This run uses the IHP SG13G2 PDK with a modified .lib file. The gates' delay, capacitance and power values were changed, so the results differ from those of the original IHP SG13G2. The other PDK files (.lef, .gds, wire RC) are unchanged.

===== config.mk =====
export PLATFORM = ihp-sg13g2
export DESIGN_NAME = mem_access_ctrl
export DESIGN_NICKNAME = d
export VERILOG_FILES = /design/src/rtl/mem_access_ctrl.sv
export SDC_FILE = /design/constraint.sdc
export NUM_CORES = 1
export LEC_CHECK = 0
export CORE_ASPECT_RATIO = 1.25
export CORE_UTILIZATION = 50
export DETAILED_ROUTE_END_ITERATION = 8
export DONT_BUFFER_PORTS = 1
export LIB_FILES = /design/modified/sg13g2_stdcell_typ_1p20V_25C.lib
export PLACE_DENSITY = 0.69
export SYNTH_ARGS = -nofsm -noshare
export SYNTH_HDL_FRONTEND = slang
export SYNTH_SLANG_ARGS = --single-unit

===== constraint.sdc =====
create_clock -name clk_i -period 4.9 [get_ports clk_i]
set_input_delay 0.735 -clock clk_i [delete_from_list [all_inputs] [get_ports clk_i]]
set_output_delay 0.735 -clock clk_i [all_outputs]
set_load 0.1 [all_outputs]

===== src/rtl/mem_access_ctrl.sv =====
// Stalling load/store controller between the pipeline MEM stage and a request/ack memory.
// Optional watchdog on stuck accesses: define MEM_TIMEOUT_EN to add the counter and timeout_o.
module mem_access_ctrl (
    input  logic        clk_i,
    input  logic        rst_i,
    input  logic        MemRead_i,
    input  logic        MemWrite_i,
    input  logic [31:0] addr_i,
    input  logic [31:0] wdata_i,
    output logic [31:0] ReadData_o,
    output logic        pcEnable_o,
    output logic        misalign_o,
    output logic        mem_req_o,
    output logic        mem_we_o,
    output logic [31:0] mem_addr_o,
    output logic [31:0] mem_wdata_o,
    input  logic        mem_ack_i,
    input  logic [31:0] mem_rdata_i
`ifdef MEM_TIMEOUT_EN
    ,
    output logic        timeout_o
`endif
);

    typedef enum logic [1:0] {
        S_IDLE,
        S_WAIT,
        S_DONE
    } state_t;

    state_t      state_q;
    state_t      state_d;
    logic [31:0] addr_q;
    logic [31:0] wdata_q;
    logic        we_q;
    logic        any_req;
    logic        aligned;
    logic        access;
    logic        timeout_expire;

    assign any_req = MemRead_i | MemWrite_i;
    assign aligned = (addr_i[1:0] == 2'b00);
    assign access  = (state_q == S_IDLE) && any_req && aligned;

    // Bus outputs are decoded from the async-reset state so reset drops the request at once
    assign mem_req_o   = (state_q == S_WAIT);
    assign mem_we_o    = (state_q == S_WAIT) && we_q;
    assign mem_addr_o  = addr_q;
    assign mem_wdata_o = wdata_q;
    assign misalign_o  = !rst_i && (state_q == S_IDLE) && any_req && !aligned;

`ifdef MEM_TIMEOUT_EN
    logic [7:0] wait_cnt_q;
    logic       timeout_q;

    // The 255th consecutive WAIT cycle without ack is the one seen with a count of 254
    assign timeout_expire = (state_q == S_WAIT) && !mem_ack_i && (wait_cnt_q == 8'd254);
    assign timeout_o      = timeout_q;

    always_ff @(posedge clk_i or posedge rst_i) begin
        if (rst_i) begin
            wait_cnt_q <= 8'd0;
            timeout_q  <= 1'b0;
        end else begin
            if (access) begin
                wait_cnt_q <= 8'd0;
            end else if ((state_q == S_WAIT) && !mem_ack_i) begin
                wait_cnt_q <= wait_cnt_q + 8'd1;
            end
            if (timeout_expire) begin
                timeout_q <= 1'b1;
            end
        end
    end
`else
    assign timeout_expire = 1'b0;
`endif

    always_ff @(posedge clk_i or posedge rst_i) begin
        if (rst_i) begin
            state_q    <= S_IDLE;
            addr_q     <= 32'd0;
            wdata_q    <= 32'd0;
            we_q       <= 1'b0;
            ReadData_o <= 32'd0;
        end else begin
            state_q <= state_d;
            // A simultaneous read+write request is handled as a write
            if (access) begin
                addr_q  <= addr_i;
                wdata_q <= wdata_i;
                we_q    <= MemWrite_i;
            end
            if ((state_q == S_WAIT) && mem_ack_i && !we_q) begin
                ReadData_o <= mem_rdata_i;
            end else if (timeout_expire && !we_q) begin
                ReadData_o <= 32'hDEADBEEF;
            end
        end
    end

    always_comb begin
        state_d    = state_q;
        pcEnable_o = 1'b1;
        case (state_q)
            S_IDLE: begin
                if (access) begin
                    state_d    = S_WAIT;
                    pcEnable_o = 1'b0;
                end
            end
            S_WAIT: begin
                pcEnable_o = 1'b0;
                if (mem_ack_i || timeout_expire) begin
                    state_d = S_DONE;
                end
            end
            S_DONE: begin
                state_d = S_IDLE;
            end
            default: begin
                state_d = S_IDLE;
            end
        endcase
    end

endmodule

===== ihp-sg13g2_excerpts/config.mk =====
# Excerpt of ihp-sg13g2/config.mk
# The design's config.mk overrides what is set with ?=.
export DONT_USE_CELLS += \
sg13g2_lgcp_1 \
sg13g2_sighold \
sg13g2_slgcp_1 \
sg13g2_dfrbp_2
export CORE_MARGIN ?= 17.5
export PLACE_DENSITY ?= 0.65
export MIN_ROUTING_LAYER    ?= Metal2
export MAX_ROUTING_LAYER    ?= Metal5

===== ihp-sg13g2_excerpts/tech.lef =====
# Excerpt of ihp-sg13g2/lef/sg13g2_tech.lef
LAYER Metal1
  TYPE ROUTING ;
  DIRECTION HORIZONTAL ;
  PITCH 0.42 ;
  WIDTH 0.16 ;
END Metal1
LAYER Metal2
  TYPE ROUTING ;
  DIRECTION VERTICAL ;
  PITCH 0.48 ;
  WIDTH 0.20 ;
END Metal2
LAYER Metal3
  TYPE ROUTING ;
  DIRECTION HORIZONTAL ;
  PITCH 0.42 ;
  WIDTH 0.20 ;
END Metal3
LAYER Metal4
  TYPE ROUTING ;
  DIRECTION VERTICAL ;
  PITCH 0.48 ;
  WIDTH 0.20 ;
END Metal4
LAYER Metal5
  TYPE ROUTING ;
  DIRECTION HORIZONTAL ;
  PITCH 0.42 ;
  WIDTH 0.20 ;
END Metal5
# Excerpt of ihp-sg13g2/lef/sg13g2_stdcell.lef
SITE CoreSite
  CLASS CORE ;
  SIZE 0.48 BY 3.78 ;
END CoreSite

===== ihp-sg13g2_excerpts/setRC.tcl =====
# Excerpt of ihp-sg13g2/setRC.tcl
# kohm/um and pF/um, for estimates until the routed wires are extracted.
set_layer_rc -layer Metal2 -resistance 2.53519E-03 -capacitance 1.69121E-04
set_layer_rc -layer Metal3 -resistance 1.54329E-03 -capacitance 1.82832E-04
set_layer_rc -layer Metal4 -resistance 6.31424E-04 -capacitance 1.66454E-04
set_layer_rc -layer Metal5 -resistance 6.84051E-04 -capacitance 8.57431E-05
set_wire_rc -signal -resistance 2.07259E-03 -capacitance 1.73072E-04
set_wire_rc -clock -resistance 2.48603E-03 -capacitance 1.44812E-04

===== ihp-sg13g2_excerpts/modified/cells.lib =====
/* modified .lib: these are not the original PDK's values */
/* Excerpt of the modified library that the flow read. It holds, for a selection of cell families,
   the type with the most instances after synthesis (run 1). Some cells of the worst setup path
   after layout (run 1) are included. Delay tables are given for some arcs of that path, cut to the
   rows and columns near its slews and loads. The other tables are samples, cut to their first index
   points. Everything else is left out. */
/* /design/modified/sg13g2_stdcell_typ_1p20V_25C.lib (modified) */
library (sg13g2_stdcell_typ_1p20V_25C) {
  delay_model : table_lookup;
  capacitive_load_unit (1,pf);
  leakage_power_unit : "1pW";
  time_unit : "1ns";
  voltage_unit : "1V";
  input_threshold_pct_fall : 50;
  input_threshold_pct_rise : 50;
  nom_voltage : 1.2;
  output_threshold_pct_fall : 50;
  output_threshold_pct_rise : 50;
  slew_lower_threshold_pct_fall : 20;
  slew_lower_threshold_pct_rise : 20;
  slew_upper_threshold_pct_fall : 80;
  slew_upper_threshold_pct_rise : 80;
  power_lut_template (POWER_7x7ds1) {
    variable_1 : input_transition_time;
    variable_2 : total_output_net_capacitance;
  }
  lu_table_template (TIMING_DELAY_7x7ds1) {
    variable_1 : input_net_transition;
    variable_2 : total_output_net_capacitance;
  }
  power_lut_template (passive_POWER_7x1ds1) {
    variable_1 : input_transition_time;
  }
  cell (sg13g2_and2_1) {
    area : 9.072;
    cell_leakage_power : 209.167;
    pin (X) {
      direction : "output";
      function : "(A*B)";
      max_capacitance : 0.3;
      timing () {
        related_pin : "A";
        timing_sense : positive_unate;
        timing_type : combinational;
        cell_rise (TIMING_DELAY_7x7ds1) {
          index_1 ("0.0186, 0.0966, 0.174");
          index_2 ("0.001, 0.0234, 0.039");
          values ( \
            "0.0603307, 0.122925, 0.162694", \
            "0.0896234, 0.153103, 0.192804", \
            "0.108846, 0.173077, 0.212984" \
          );
        }
      }
    }
    pin (A) {
      direction : "input";
      capacitance : 0.00294937;
    }
    pin (B) {
      direction : "input";
      capacitance : 0.0029419;
    }
  }
  cell (sg13g2_buf_16) {
    area : 45.36;
    cell_leakage_power : 1967.25;
    pin (X) {
      direction : "output";
      function : "A";
      max_capacitance : 4.8;
      timing () {
        related_pin : "A";
        timing_sense : positive_unate;
        timing_type : combinational;
        cell_rise (TIMING_DELAY_7x7ds1) {
          index_1 ("0.0186, 0.0966, 0.174");
          index_2 ("0.001, 0.3744");
          values ( \
            "0.0537308, 0.124744", \
            "0.0898656, 0.162025", \
            "0.113305, 0.1874" \
          );
        }
      }
      internal_power () {
        related_pin : "A";
        rise_power (POWER_7x7ds1) {
          index_1 ("0.0186, 0.0966");
          index_2 ("0.001, 0.3744, 0.624");
          values ( \
            "0.0703176, 0.0782518, 0.0787807", \
            "0.0692119, 0.0747189, 0.0765466" \
          );
        }
      }
    }
    pin (A) {
      direction : "input";
      capacitance : 0.0136399;
    }
  }
  cell (sg13g2_dfrbpq_1) {
    area : 48.9888;
    cell_leakage_power : 372.677;
    pin (Q) {
      direction : "output";
      function : "IQ";
      max_capacitance : 0.3;
      timing () {
        related_pin : "CLK";
        timing_sense : non_unate;
        timing_type : rising_edge;
        cell_rise (TIMING_DELAY_7x7ds1) {
          index_1 ("0.0186, 0.0966");
          index_2 ("0.001, 0.0234, 0.039");
          values ( \
            "0.117234, 0.166167, 0.198654", \
            "0.145412, 0.194776, 0.227351" \
          );
        }
      }
    }
    pin (CLK) {
      direction : "input";
      capacitance : 0.00310204;
      internal_power () {
        rise_power (passive_POWER_7x1ds1) {
          index_1 ("0.0186, 0.0966");
          values ( \
            "0.0182272, 0.0175898" \
          );
        }
      }
    }
    pin (D) {
      direction : "input";
      capacitance : 0.00158997;
    }
    pin (RESET_B) {
      direction : "input";
      capacitance : 0.00569706;
    }
    ff (IQ,IQN) {
      clear : "RESET_B'";
      clocked_on : "CLK";
      next_state : "D";
    }
  }
  cell (sg13g2_inv_1) {
    area : 5.4432;
    cell_leakage_power : 56.7029;
    pin (Y) {
      direction : "output";
      function : "!(A)";
      max_capacitance : 0.3;
      timing () {
        related_pin : "A";
        timing_sense : negative_unate;
        timing_type : combinational;
        cell_rise (TIMING_DELAY_7x7ds1) {
          index_1 ("0.0186, 0.0966, 0.174");
          index_2 ("0.001, 0.0234");
          values ( \
            "0.0222099, 0.0916887", \
            "0.0430201, 0.137569", \
            "0.053416, 0.173912" \
          );
        }
      }
    }
    pin (A) {
      direction : "input";
      capacitance : 0.00289612;
    }
  }
  cell (sg13g2_mux2_1) {
    area : 18.144;
    cell_leakage_power : 288.217;
    pin (X) {
      direction : "output";
      function : "(!S*A0)+(S*A1)";
      max_capacitance : 0.3;
      timing () {
        related_pin : "A0";
        timing_sense : positive_unate;
        timing_type : combinational;
        cell_rise (TIMING_DELAY_7x7ds1) {
          index_1 ("0.0186, 0.0966, 0.174");
          index_2 ("0.001, 0.0234");
          values ( \
            "0.0614324, 0.116346", \
            "0.0890472, 0.144219", \
            "0.107839, 0.163705" \
          );
        }
      }
      internal_power () {
        related_pin : "S";
        rise_power (POWER_7x7ds1) {
          index_1 ("0.0186, 0.0966, 0.174");
          index_2 ("0.001, 0.0234");
          values ( \
            "0.0136152, 0.0141861", \
            "0.0134781, 0.0140201", \
            "0.0134313, 0.0138671" \
          );
        }
      }
    }
    pin (A0) {
      direction : "input";
      capacitance : 0.00316983;
    }
    pin (A1) {
      direction : "input";
      capacitance : 0.00328846;
    }
    pin (S) {
      direction : "input";
      capacitance : 0.00575735;
    }
  }
  cell (sg13g2_nand2_1) {
    area : 7.2576;
    pin (Y) {
      direction : "output";
      function : "!(A*B)";
      max_capacitance : 0.3;
      timing () {
        related_pin : "B";
        timing_sense : negative_unate;
        timing_type : combinational;
        cell_fall (TIMING_DELAY_7x7ds1) {
          index_1 ("0.0186, 0.0966");
          index_2 ("0.001, 0.0234");
          values ( \
            "0.024192, 0.0884407", \
            "0.0411891, 0.113891" \
          );
        }
      }
    }
    pin (A) {
      direction : "input";
      capacitance : 0.00239532;
    }
    pin (B) {
      direction : "input";
      capacitance : 0.00247184;
    }
  }
  cell (sg13g2_nand3_1) {
    area : 9.072;
    cell_leakage_power : 108.981;
    pin (Y) {
      direction : "output";
      function : "!(A*B*C)";
      max_capacitance : 0.3;
    }
    pin (A) {
      direction : "input";
      capacitance : 0.00239021;
    }
    pin (B) {
      direction : "input";
      capacitance : 0.00249788;
    }
    pin (C) {
      direction : "input";
      capacitance : 0.00247271;
    }
  }
  cell (sg13g2_nor2_1) {
    area : 7.2576;
    cell_leakage_power : 70.485;
    pin (Y) {
      direction : "output";
      function : "!(A+B)";
      max_capacitance : 0.3;
    }
    pin (A) {
      direction : "input";
      capacitance : 0.00301027;
    }
    pin (B) {
      direction : "input";
      capacitance : 0.00288987;
    }
  }
  cell (sg13g2_nor3_1) {
    area : 9.072;
    pin (Y) {
      direction : "output";
      function : "!(A+B+C)";
      max_capacitance : 0.3;
      timing () {
        related_pin : "C";
        timing_sense : negative_unate;
        timing_type : combinational;
        cell_rise (TIMING_DELAY_7x7ds1) {
          index_1 ("0.0186, 0.0966, 0.174");
          index_2 ("0.0648, 0.108");
          values ( \
            "0.488281, 0.786364", \
            "0.512433, 0.811662", \
            "0.536321, 0.834872" \
          );
        }
      }
    }
    pin (A) {
      direction : "input";
      capacitance : 0.00298087;
    }
    pin (B) {
      direction : "input";
      capacitance : 0.00299204;
    }
    pin (C) {
      direction : "input";
      capacitance : 0.00286977;
    }
  }
  cell (sg13g2_o21ai_1) {
    area : 9.072;
    cell_leakage_power : 141.837;
    pin (Y) {
      direction : "output";
      function : "!((A1+A2)*B1)";
      max_capacitance : 0.3;
      timing () {
        related_pin : "A1";
        timing_sense : negative_unate;
        timing_type : combinational;
        cell_rise (TIMING_DELAY_7x7ds1) {
          index_1 ("0.0186, 0.0966, 0.174");
          index_2 ("0.001, 0.0234, 0.039");
          values ( \
            "0.0695152, 0.232572, 0.344223", \
            "0.0991622, 0.266273, 0.378219", \
            "0.118439, 0.295116, 0.407471" \
          );
        }
      }
    }
    pin (A1) {
      direction : "input";
      capacitance : 0.00387728;
    }
    pin (A2) {
      direction : "input";
      capacitance : 0.00384169;
    }
    pin (B1) {
      direction : "input";
      capacitance : 0.00369107;
    }
  }
  cell (sg13g2_or2_1) {
    area : 9.072;
    cell_leakage_power : 117.193;
    pin (X) {
      direction : "output";
      function : "(A+B)";
      max_capacitance : 0.3;
      timing () {
        related_pin : "A";
        timing_sense : positive_unate;
        timing_type : combinational;
        cell_rise (TIMING_DELAY_7x7ds1) {
          index_1 ("0.0186, 0.0966");
          index_2 ("0.001, 0.0234");
          values ( \
            "0.0377657, 0.0819685", \
            "0.0626654, 0.107219" \
          );
        }
      }
    }
    pin (A) {
      direction : "input";
      capacitance : 0.00212313;
    }
    pin (B) {
      direction : "input";
      capacitance : 0.00197552;
    }
  }
}

# results with the modified .lib
Word-level counts from Yosys, hierarchy flattened
Index checks and enable logic that the tools add are counted.

storage, ports and cells
  bits in registers = 99
  output and inout bits = 100

cells by class
  equality and inequality tests = 3
  multiplexer cells = 6
  bitwise operators = 1
  reduce and logical (&&, ||, !) cells = 14

operators by type and width
  cell                                                                      number
  32-bit 2-to-1 mux                                                         1
  1-bit logical AND                                                         8
  2-bit logical NOT                                                         2
  2-bit 2-to-1 mux                                                          2
  2-bit one-hot mux with 2 select lines                                     1
  1-bit logical NOT                                                         3
  2-bit by 1-bit == test with 1-bit output (second input constant)          1
  2-bit by 1-bit inequality test with 1-bit output (second input constant)  1
  2-bit inequality test (second input constant)                             1
  1-bit one-hot mux with 2 select lines                                     1
  2-bit AND reduction                                                       1
  1-bit 2-to-1 mux                                                          1
  1-bit bitwise OR                                                          1

Depth between registers and ports, before layout
Gate-level depths: netlist (run 1).

  word-level depth = 5
  mapped depth = 6

Worst setup path after synthesis (run 1)
OpenSTA, ideal clock, no wires.

  path type = input port to output port
  start = input MemWrite_i
  end = output misalign_o
  arrival = 1,538 ps
  required time = 4,165 ps
  path slack = 2,627 ps
  stages on the path = 3
  path buffers = 0
  path through = or2_1 -> nand2_1 -> nor3_1

between the ends
  cells in the longest elaborated chain, start to end = 3

ends and longest elaborated chain
  element                          RTL line  text
  from (decl)                      7         input logic MemWrite_i,
  1-bit bitwise OR                 41        assign any_req = MemRead_i | MemWrite_i;
  1-bit logical AND (2 in series)  50        assign misalign_o = !rst_i && (state_q == S_IDLE) && any_req && !aligned;
  to (decl)                        12        output logic misalign_o,

Every way passes these cells.

Worst setup path in the final report (run 1)
Same ends and word-level chain as after synthesis.

Use of the excerpt's cells after synthesis (run 1)
cells by type
  library cell                  number  area (um^2)
  dfrbpq_1                      99      4,849.9
  mux2_1                        95      1,723.7
  buf_16                        7       317.5
  and2_1                        4       36.3
  nor2_1                        3       21.8
  inv_1                         3       16.3
  nand3_1                       1       9.1
  nor3_1                        1       9.1
  o21ai_1                       1       9.1
  or2_1                         1       9.1
  nand2_1                       1       7.3
  types not in the excerpt (4)  7       107.0
  all cells                     223     7,116.1

Worst setup path after layout (run 1), arc by arc
With extracted wires. A load is pins plus wire; the timer also models wire resistance, so a delay can differ from the table's value at that load.

start of the path
  path type = input port to output port
  input arrival = 0.7350 ns

arcs
  library cell  timing arc  edges       wire delay to the input (ns)  input transition (ns)  fanout  load (pF)  cell delay (ns)
  or2_1         A->X        rise->rise  0.0006                        0.0011                 2       0.0058     0.0416
  nand2_1       B->Y        rise->fall  0.0000                        0.0219                 1       0.0035     0.0321
  nor3_1        C->Y        fall->rise  0.0000                        0.0279                 1       0.1030     0.7535

at the end point
  arrival = 1.5642 ns
  required time = 4.1650 ns
  path slack = 2.6008 ns

# results with the modified .lib
==> metrics, run 1 <==
class of the tightest hold or removal check=reg2reg; num ports=201; number of hold violations in the final report=0; placer's final routability congestion estimate=0.577; Post-Route WL=about 13 mm; r2r setup slk=roughly 3500 ps; H-tree level count=4; number of inserted diodes=0; via density per instance=between 6 and 7; pin count of the biggest net entering global routing=17; max-slew violation total from the final report=0; Vias=about 1800; clock tree from TritonCTS=done; count of input and output buffers=0; HPWL Detailed=around 11 mm; cell with the biggest individual delay on the critical path=nor3_1; top-count cell post-synth=dfrbpq_1; FMAX=around 0.43 GHz; CP endpoint kind=output pin; critical path cell sequence=or2_1 > nand2_1 > nor3_1; antenna violations before repair=0; required time of the worst setup path=~4200 ps; width of the die=approximately 140 microns; Worst slew margin=about three fifths; total clock sinks=between 90 and 100; dominant cells by area after synthesis=dfrbpq_1 68%, mux2_1 24%, buf_16 4.5%; Initial DRT Pass Iterations=4; post-route DRC violation count=0; violations in the final reports=fanout limit; number of instances in the synthesized netlist=roughly 220; Setup TNS=0 ps; post-CTS resize count=0; Post-Route Skew=roughly 6.5 ps; Max clock buf depth=2; count of cell types in the netlist=15; Hold Buf Count CTS=0; share of the cycle needed by the critical path after routing=a little under half; flip-flop cell with the highest count after synthesis=dfrbpq_1; Total Routing Usage GR=7.27%; area fraction of the dominant cell type after synthesis=approximately 68%; Cell Area, Synth=just over 7000 sq um; share of final-layout standard cells stronger than drive strength 1=11.4%; source of the critical timing path=MemWrite_i; number of global-route vias before repair=just over 2000; critical path type=in2out; die footprint=roughly 24000 sq um; final net count=361; Synthesized Nets=approximately 320; grt total ovfl=0; cell count of the worst hold path=1; run status=complete, but fails checks; clock root buffer=buf_4; Warnings, synthesis=1; CTS clock-pin slew for the worst setup and hold paths=30 ps; Setup crit start kind=input port; TAP cells=0; layout overhead on the synthesized area=5.61%; synthesized flop and latch total=between 90 and 100; final non-filler cell total=~270; transition at the pin with the smallest max-transition slack=between 1000 and 1500 ps; total power=~4.3 mW; setup-violating endpoint count in the final report=0; number of buffers created by CTS=17; Site Rows=34; largest area contributor in the netlist=dfrbpq_1; top post-synthesis cells by count=99 x dfrbpq_1, 95 x mux2_1, 7 x buf_16; post-CTS setup buffers=0; Min Clock Period, post-route=roughly 2300 ps; worst path buffer plus inverter count=0; mean routed wirelength per cell=approximately 47 microns; peak ir drop on the vdd network=~5000 uV; category of cells accounting for the largest share of critical-path delay=simple AND/OR/NAND/NOR gates; core footprint=between 10000 and 15000 sq um; arrival time reported for the critical path endpoint=1560 ps; Routed Antenna Nets=0; reg-to-reg endpoint=mem_wdata_o[19]; global-route wire length before repair=18.3 mm; Seq/Total Area, Yosys=between 60 and 70%; pwr/cell area=~570 nW/um^2; Die Span Y=between 150 and 200 microns; Critical Path Max Stage Delay=750 ps; cell depth of the worst flop-to-flop path=7; RSZ-0062 raised after global routing=no; per-instance average area after synthesis=31.9 sq um; largest fanout of any net on the critical path=2; Placed Instances=roughly 240; clock network latency to the later pin of the worst-skew pair=between 200 and 300 ps; max-fanout violation count=1; # Max-Cap Violations=0; HP Start=we_q; standby leakage power=approximately 480 nW; number of design-rule violations left by the first detailed-router iteration=80; starting utilization of the core area=between 50% and 60%; start of the worst register-to-register path=state_q[1]; end of the worst hold path=we_q
[registers in the layout, summed over array words and instances, names as in the netlist]
register and cells:
ReadData_o 32, mem_addr_o 32, we_q 1, state_q 2
mem_wdata_o 32
[kinds of logic (layout without fill, tap and decap cells)]
family	Yosys count	in the layout	synth area share (%)
buffers and inverters	15	63	5.84
AO/OA/AOI/OAI	1	1	0.127
flip-flops	99	99	68.2
AND/OR/NAND/NOR	13	13	1.66
multiplexers	95	95	24.2
[worst reg2reg max path, stage delays in order, from the launching register on]
cell and delay [ps]:
dfrbpq_1 140, nor2_1 40, nand3_1 40, buf_1 180, buf_1 210, buf_1 250, buf_1 250, mux2_1 170
[placed cells by master (no fill, tap or decap)]
master and count:
dfrbpq_1 99, mux2_1 95, buf_1 30, buf_8 16
buf_4 14, and2_1 4, nor2_1 3, inv_1 3
or2_1 1, nand3_1 1, nor2b_2 1, o21ai_1 1
and3_1 1, nand2_1 1, nor3_1 1
[power by group]
part	internal (mW)	switching, mW	total (mW)
registers	2.40	1.07	3.47
logic	0.211	0.0743	0.286
clock network	0.326	0.199	0.526
[per-stage QoR]
step                hold slack [ps]  instance area [sq um]  setup WS, ps  utilization [%]
floorplan                       227                   7120          2050                -
global placement                236                   6930          2580             50.9
detailed placement              238                   6930          2590             50.9
CTS                             247                   7520          2590             55.1
global route                    258                   7520          2570             55.1
finish                          246                   7520          2600             55.1
[layer usage]
layer / routed length, microns / global-route usage [%] / vias to the layer above
Metal1: - / - / 951
Metal2: 6750 / 17.5 / 885
Metal3: 6100 / 12.1 / 6
Metal4: 7 / 0 / 0
Metal5: 0 / 0 / -
[worst max-delay path by stage]
| stage | to | slack, ps | cells after the start |
|---|---|---|---|
| after floorplan | ReadData_o[0] | 2050 | 1 |
| after global placement | misalign_o | 2580 | 3 |
| after detailed placement | misalign_o | 2590 | 3 |
| after CTS | misalign_o | 2590 | 3 |
| after global routing | misalign_o | 2570 | 3 |
| final | misalign_o | 2600 | 3 |
[area by class of cell]
cell class	instances	area, sq um
Fill cell	680	6120
Sequential cell	99	4850
Multi-Input combinational cell	109	1850
Clock buffer	30	581
Timing Repair Buffer	30	218
Inverter	3	16.3
(Power assumes the default switching activity.)
==> run 2, diff against run 1 <==
--- a/config.mk
+++ b/config.mk
@@ -10,7 +10,7 @@
 export DETAILED_ROUTE_END_ITERATION = 8
 export DONT_BUFFER_PORTS = 1
 export LIB_FILES = /design/modified/sg13g2_stdcell_typ_1p20V_25C.lib
-export PLACE_DENSITY = 0.69
+export PLACE_DENSITY = 0.72
 export SYNTH_ARGS = -nofsm -noshare
 export SYNTH_HDL_FRONTEND = slang
 export SYNTH_SLANG_ARGS = --single-unit
==> constraint.sdc (replaced) <==
create_clock -name clk_i -period 1.95 [get_ports clk_i]
set_input_delay 0.2925 -clock clk_i [delete_from_list [all_inputs] [get_ports clk_i]]
set_output_delay 0.2925 -clock clk_i [all_outputs]
set_load 0.1 [all_outputs]
# results with the modified .lib
==> metrics, run 2 (synthesized netlist as in run 1, its figures left out) <==
run status=complete, but fails checks; violations in the final reports=fanout limit; max-slew violation total from the final report=0 (unchanged); num ports=201 (unchanged); most frequent standard cell in the layout excluding fill and tap cells=dfrbpq_1; least setup slack across all paths after layout=652 ps (-1950 ps); transition at the pin with the smallest max-transition slack=444 ps (-567 ps); H-tree level count=4 (unchanged); final net count=364 (+0.83%); clock network latency to the later pin of the worst-skew pair=290 ps (about the same); CP endpoint kind=output pin; post-route DRC violation count=0 (unchanged); Die Span Y=168 microns (unchanged); fillcell total=665 (-2.2%); final non-filler cell total=274 (+1.1%); max-fanout violation count=1 (unchanged); mean routed wirelength per cell=48.0 microns (+1.2%); Vias=1876 (+1.8%); layout overhead on the synthesized area=5.97%; Worst slew margin=82.3% (+23 points); Site Rows=34 (unchanged); class of the tightest hold or removal check=in2reg; final instance area=7540 sq um (+0.34%); standby leakage power=485 nW (+0.13%); share of the cycle needed by the critical path after routing=66.6%; number of design-rule violations left by the first detailed-router iteration=49 (-39%); CTS clock-pin slew for the worst setup and hold paths=30 ps (about the same); number of hold violations in the final report=0 (unchanged); # Max-Cap Violations=0 (unchanged); clock root buffer=buf_4; placed cell areas=6960 sq um (+0.37%); setup-violating endpoint count in the final report=0 (unchanged); pwr/cell area=1430 nW/um^2 (+150%); Placed Instances=244 (+1.2%); number of global-route vias before repair=2082 (+0.63%); count of input and output buffers=0 (unchanged); RSZ-0062 raised after global routing=no; leading cell types in the layout, fill and taps excluded=99 x dfrbpq_1, 95 x mux2_1, 32 x buf_1, 16 x buf_8, 14 x buf_4; Post-Route Skew=7.04 ps (+0.554 ps); share of final-layout standard cells stronger than drive strength 1=12.0% (+0.60 points); total clock sinks=99 (unchanged); Total Routing Usage GR=7.54% (+0.28 points); global-route wire length before repair=18.8 mm (+2.9%); die footprint=23900 sq um (unchanged); number of buffers created by CTS=17 (unchanged); clock tree from TritonCTS=done; Max clock buf depth=2 (unchanged); Min Clock Period, post-route=about 1300 ps; FMAX=between 0.7 and 0.8 GHz; critical path type=reg2out; core footprint=13600 sq um (unchanged); arrival time reported for the critical path endpoint=1010 ps (-550 ps); pin count of the biggest net entering global routing=17 (unchanged); via density per instance=6.85 (+0.73%); peak ir drop on the vdd network=8720 uV (+75%); antenna violations before repair=0 (unchanged); Routed Antenna Nets=0 (unchanged); post-CTS setup buffers=0 (unchanged); required time of the worst setup path=1660 ps (-2500 ps); largest fanout of any net on the critical path=5 (+3); placer's final routability congestion estimate=0.570 (-1.2%); Hold Buf Count CTS=0 (unchanged); post-CTS resize count=0 (unchanged); HPWL Detailed=11.0 mm (+3.7%); Initial DRT Pass Iterations=4 (unchanged); Layout Utilization=55.3% (+0.19 points); number of inserted diodes=0 (unchanged); Post-Route WL=13.2 mm (+2.3%); TAP cells=0 (unchanged); Post-Place Worst Slack=669 ps (-1920 ps); grt total ovfl=0 (unchanged); starting utilization of the core area=52.2% (unchanged); Setup TNS=0 ps (unchanged); Setup crit start kind=register; width of the die=142 microns (unchanged)
-- run 2: cell types whose count changed in the layout (fill, tap and decap cells not counted), sizes merged --
cell,delta
buf,+3
-- run 2: final cells by class --
type / instances / area (sq um) / share of cell area [%]
multi-input cells: 109 / 1850 / 24.5
inverters: 3 / 18.1 / 0.241
flip-flops and latches: 99 / 4850 / 64.3
repair buffers: 33 / 241 / 3.20
clock buffers: 30 / 581 / 7.70
-- run 2: routing by layer --
layer,up-vias,GRT usage [%],routed length [microns]
Metal1,959,-,-
Metal2,892,18.9,7130
Metal3,25,12.0,5900
Metal4,0,0,129
Metal5,-,0,0
-- run 2: path summary, 6_finish.rpt --
check                           startpoint              end  slack (ps)  cells past startpoint
max in group asynchronous            rst_i  mem_wdata_o[31]        1230                      3
worst min-delay path             mem_ack_i       state_q[1]          80                      1
worst min register to register        we_q             we_q         270                      1
min in group asynchronous            rst_i   mem_wdata_o[4]         190                      1
worst max register to register  state_q[0]   ReadData_o[23]         790                      5
worst max-delay path            state_q[0]       pcEnable_o         650                      3
-- run 2: critical path, stage by stage (launching register included) --
cell	delay [ps]
dfrbpq_1	140
nor2_1	100
nand3_1	150
and2_1	330
-- run 2: power by group --
part | internal, mW | switching, mW
sequential | 6.03 | 2.68
combinational | 0.534 | 0.193
clock | 0.820 | 0.495
-- run 2: through the flow --
stage          hold WS [ps]  power, mW
4_1_cts                70.3       10.8
5_1_grt                47.3       11.0
3_5_place_dp            261       9.51
6_report               81.2       10.8
3_3_place_gp            265       9.50
2_1_floorplan           227       9.31
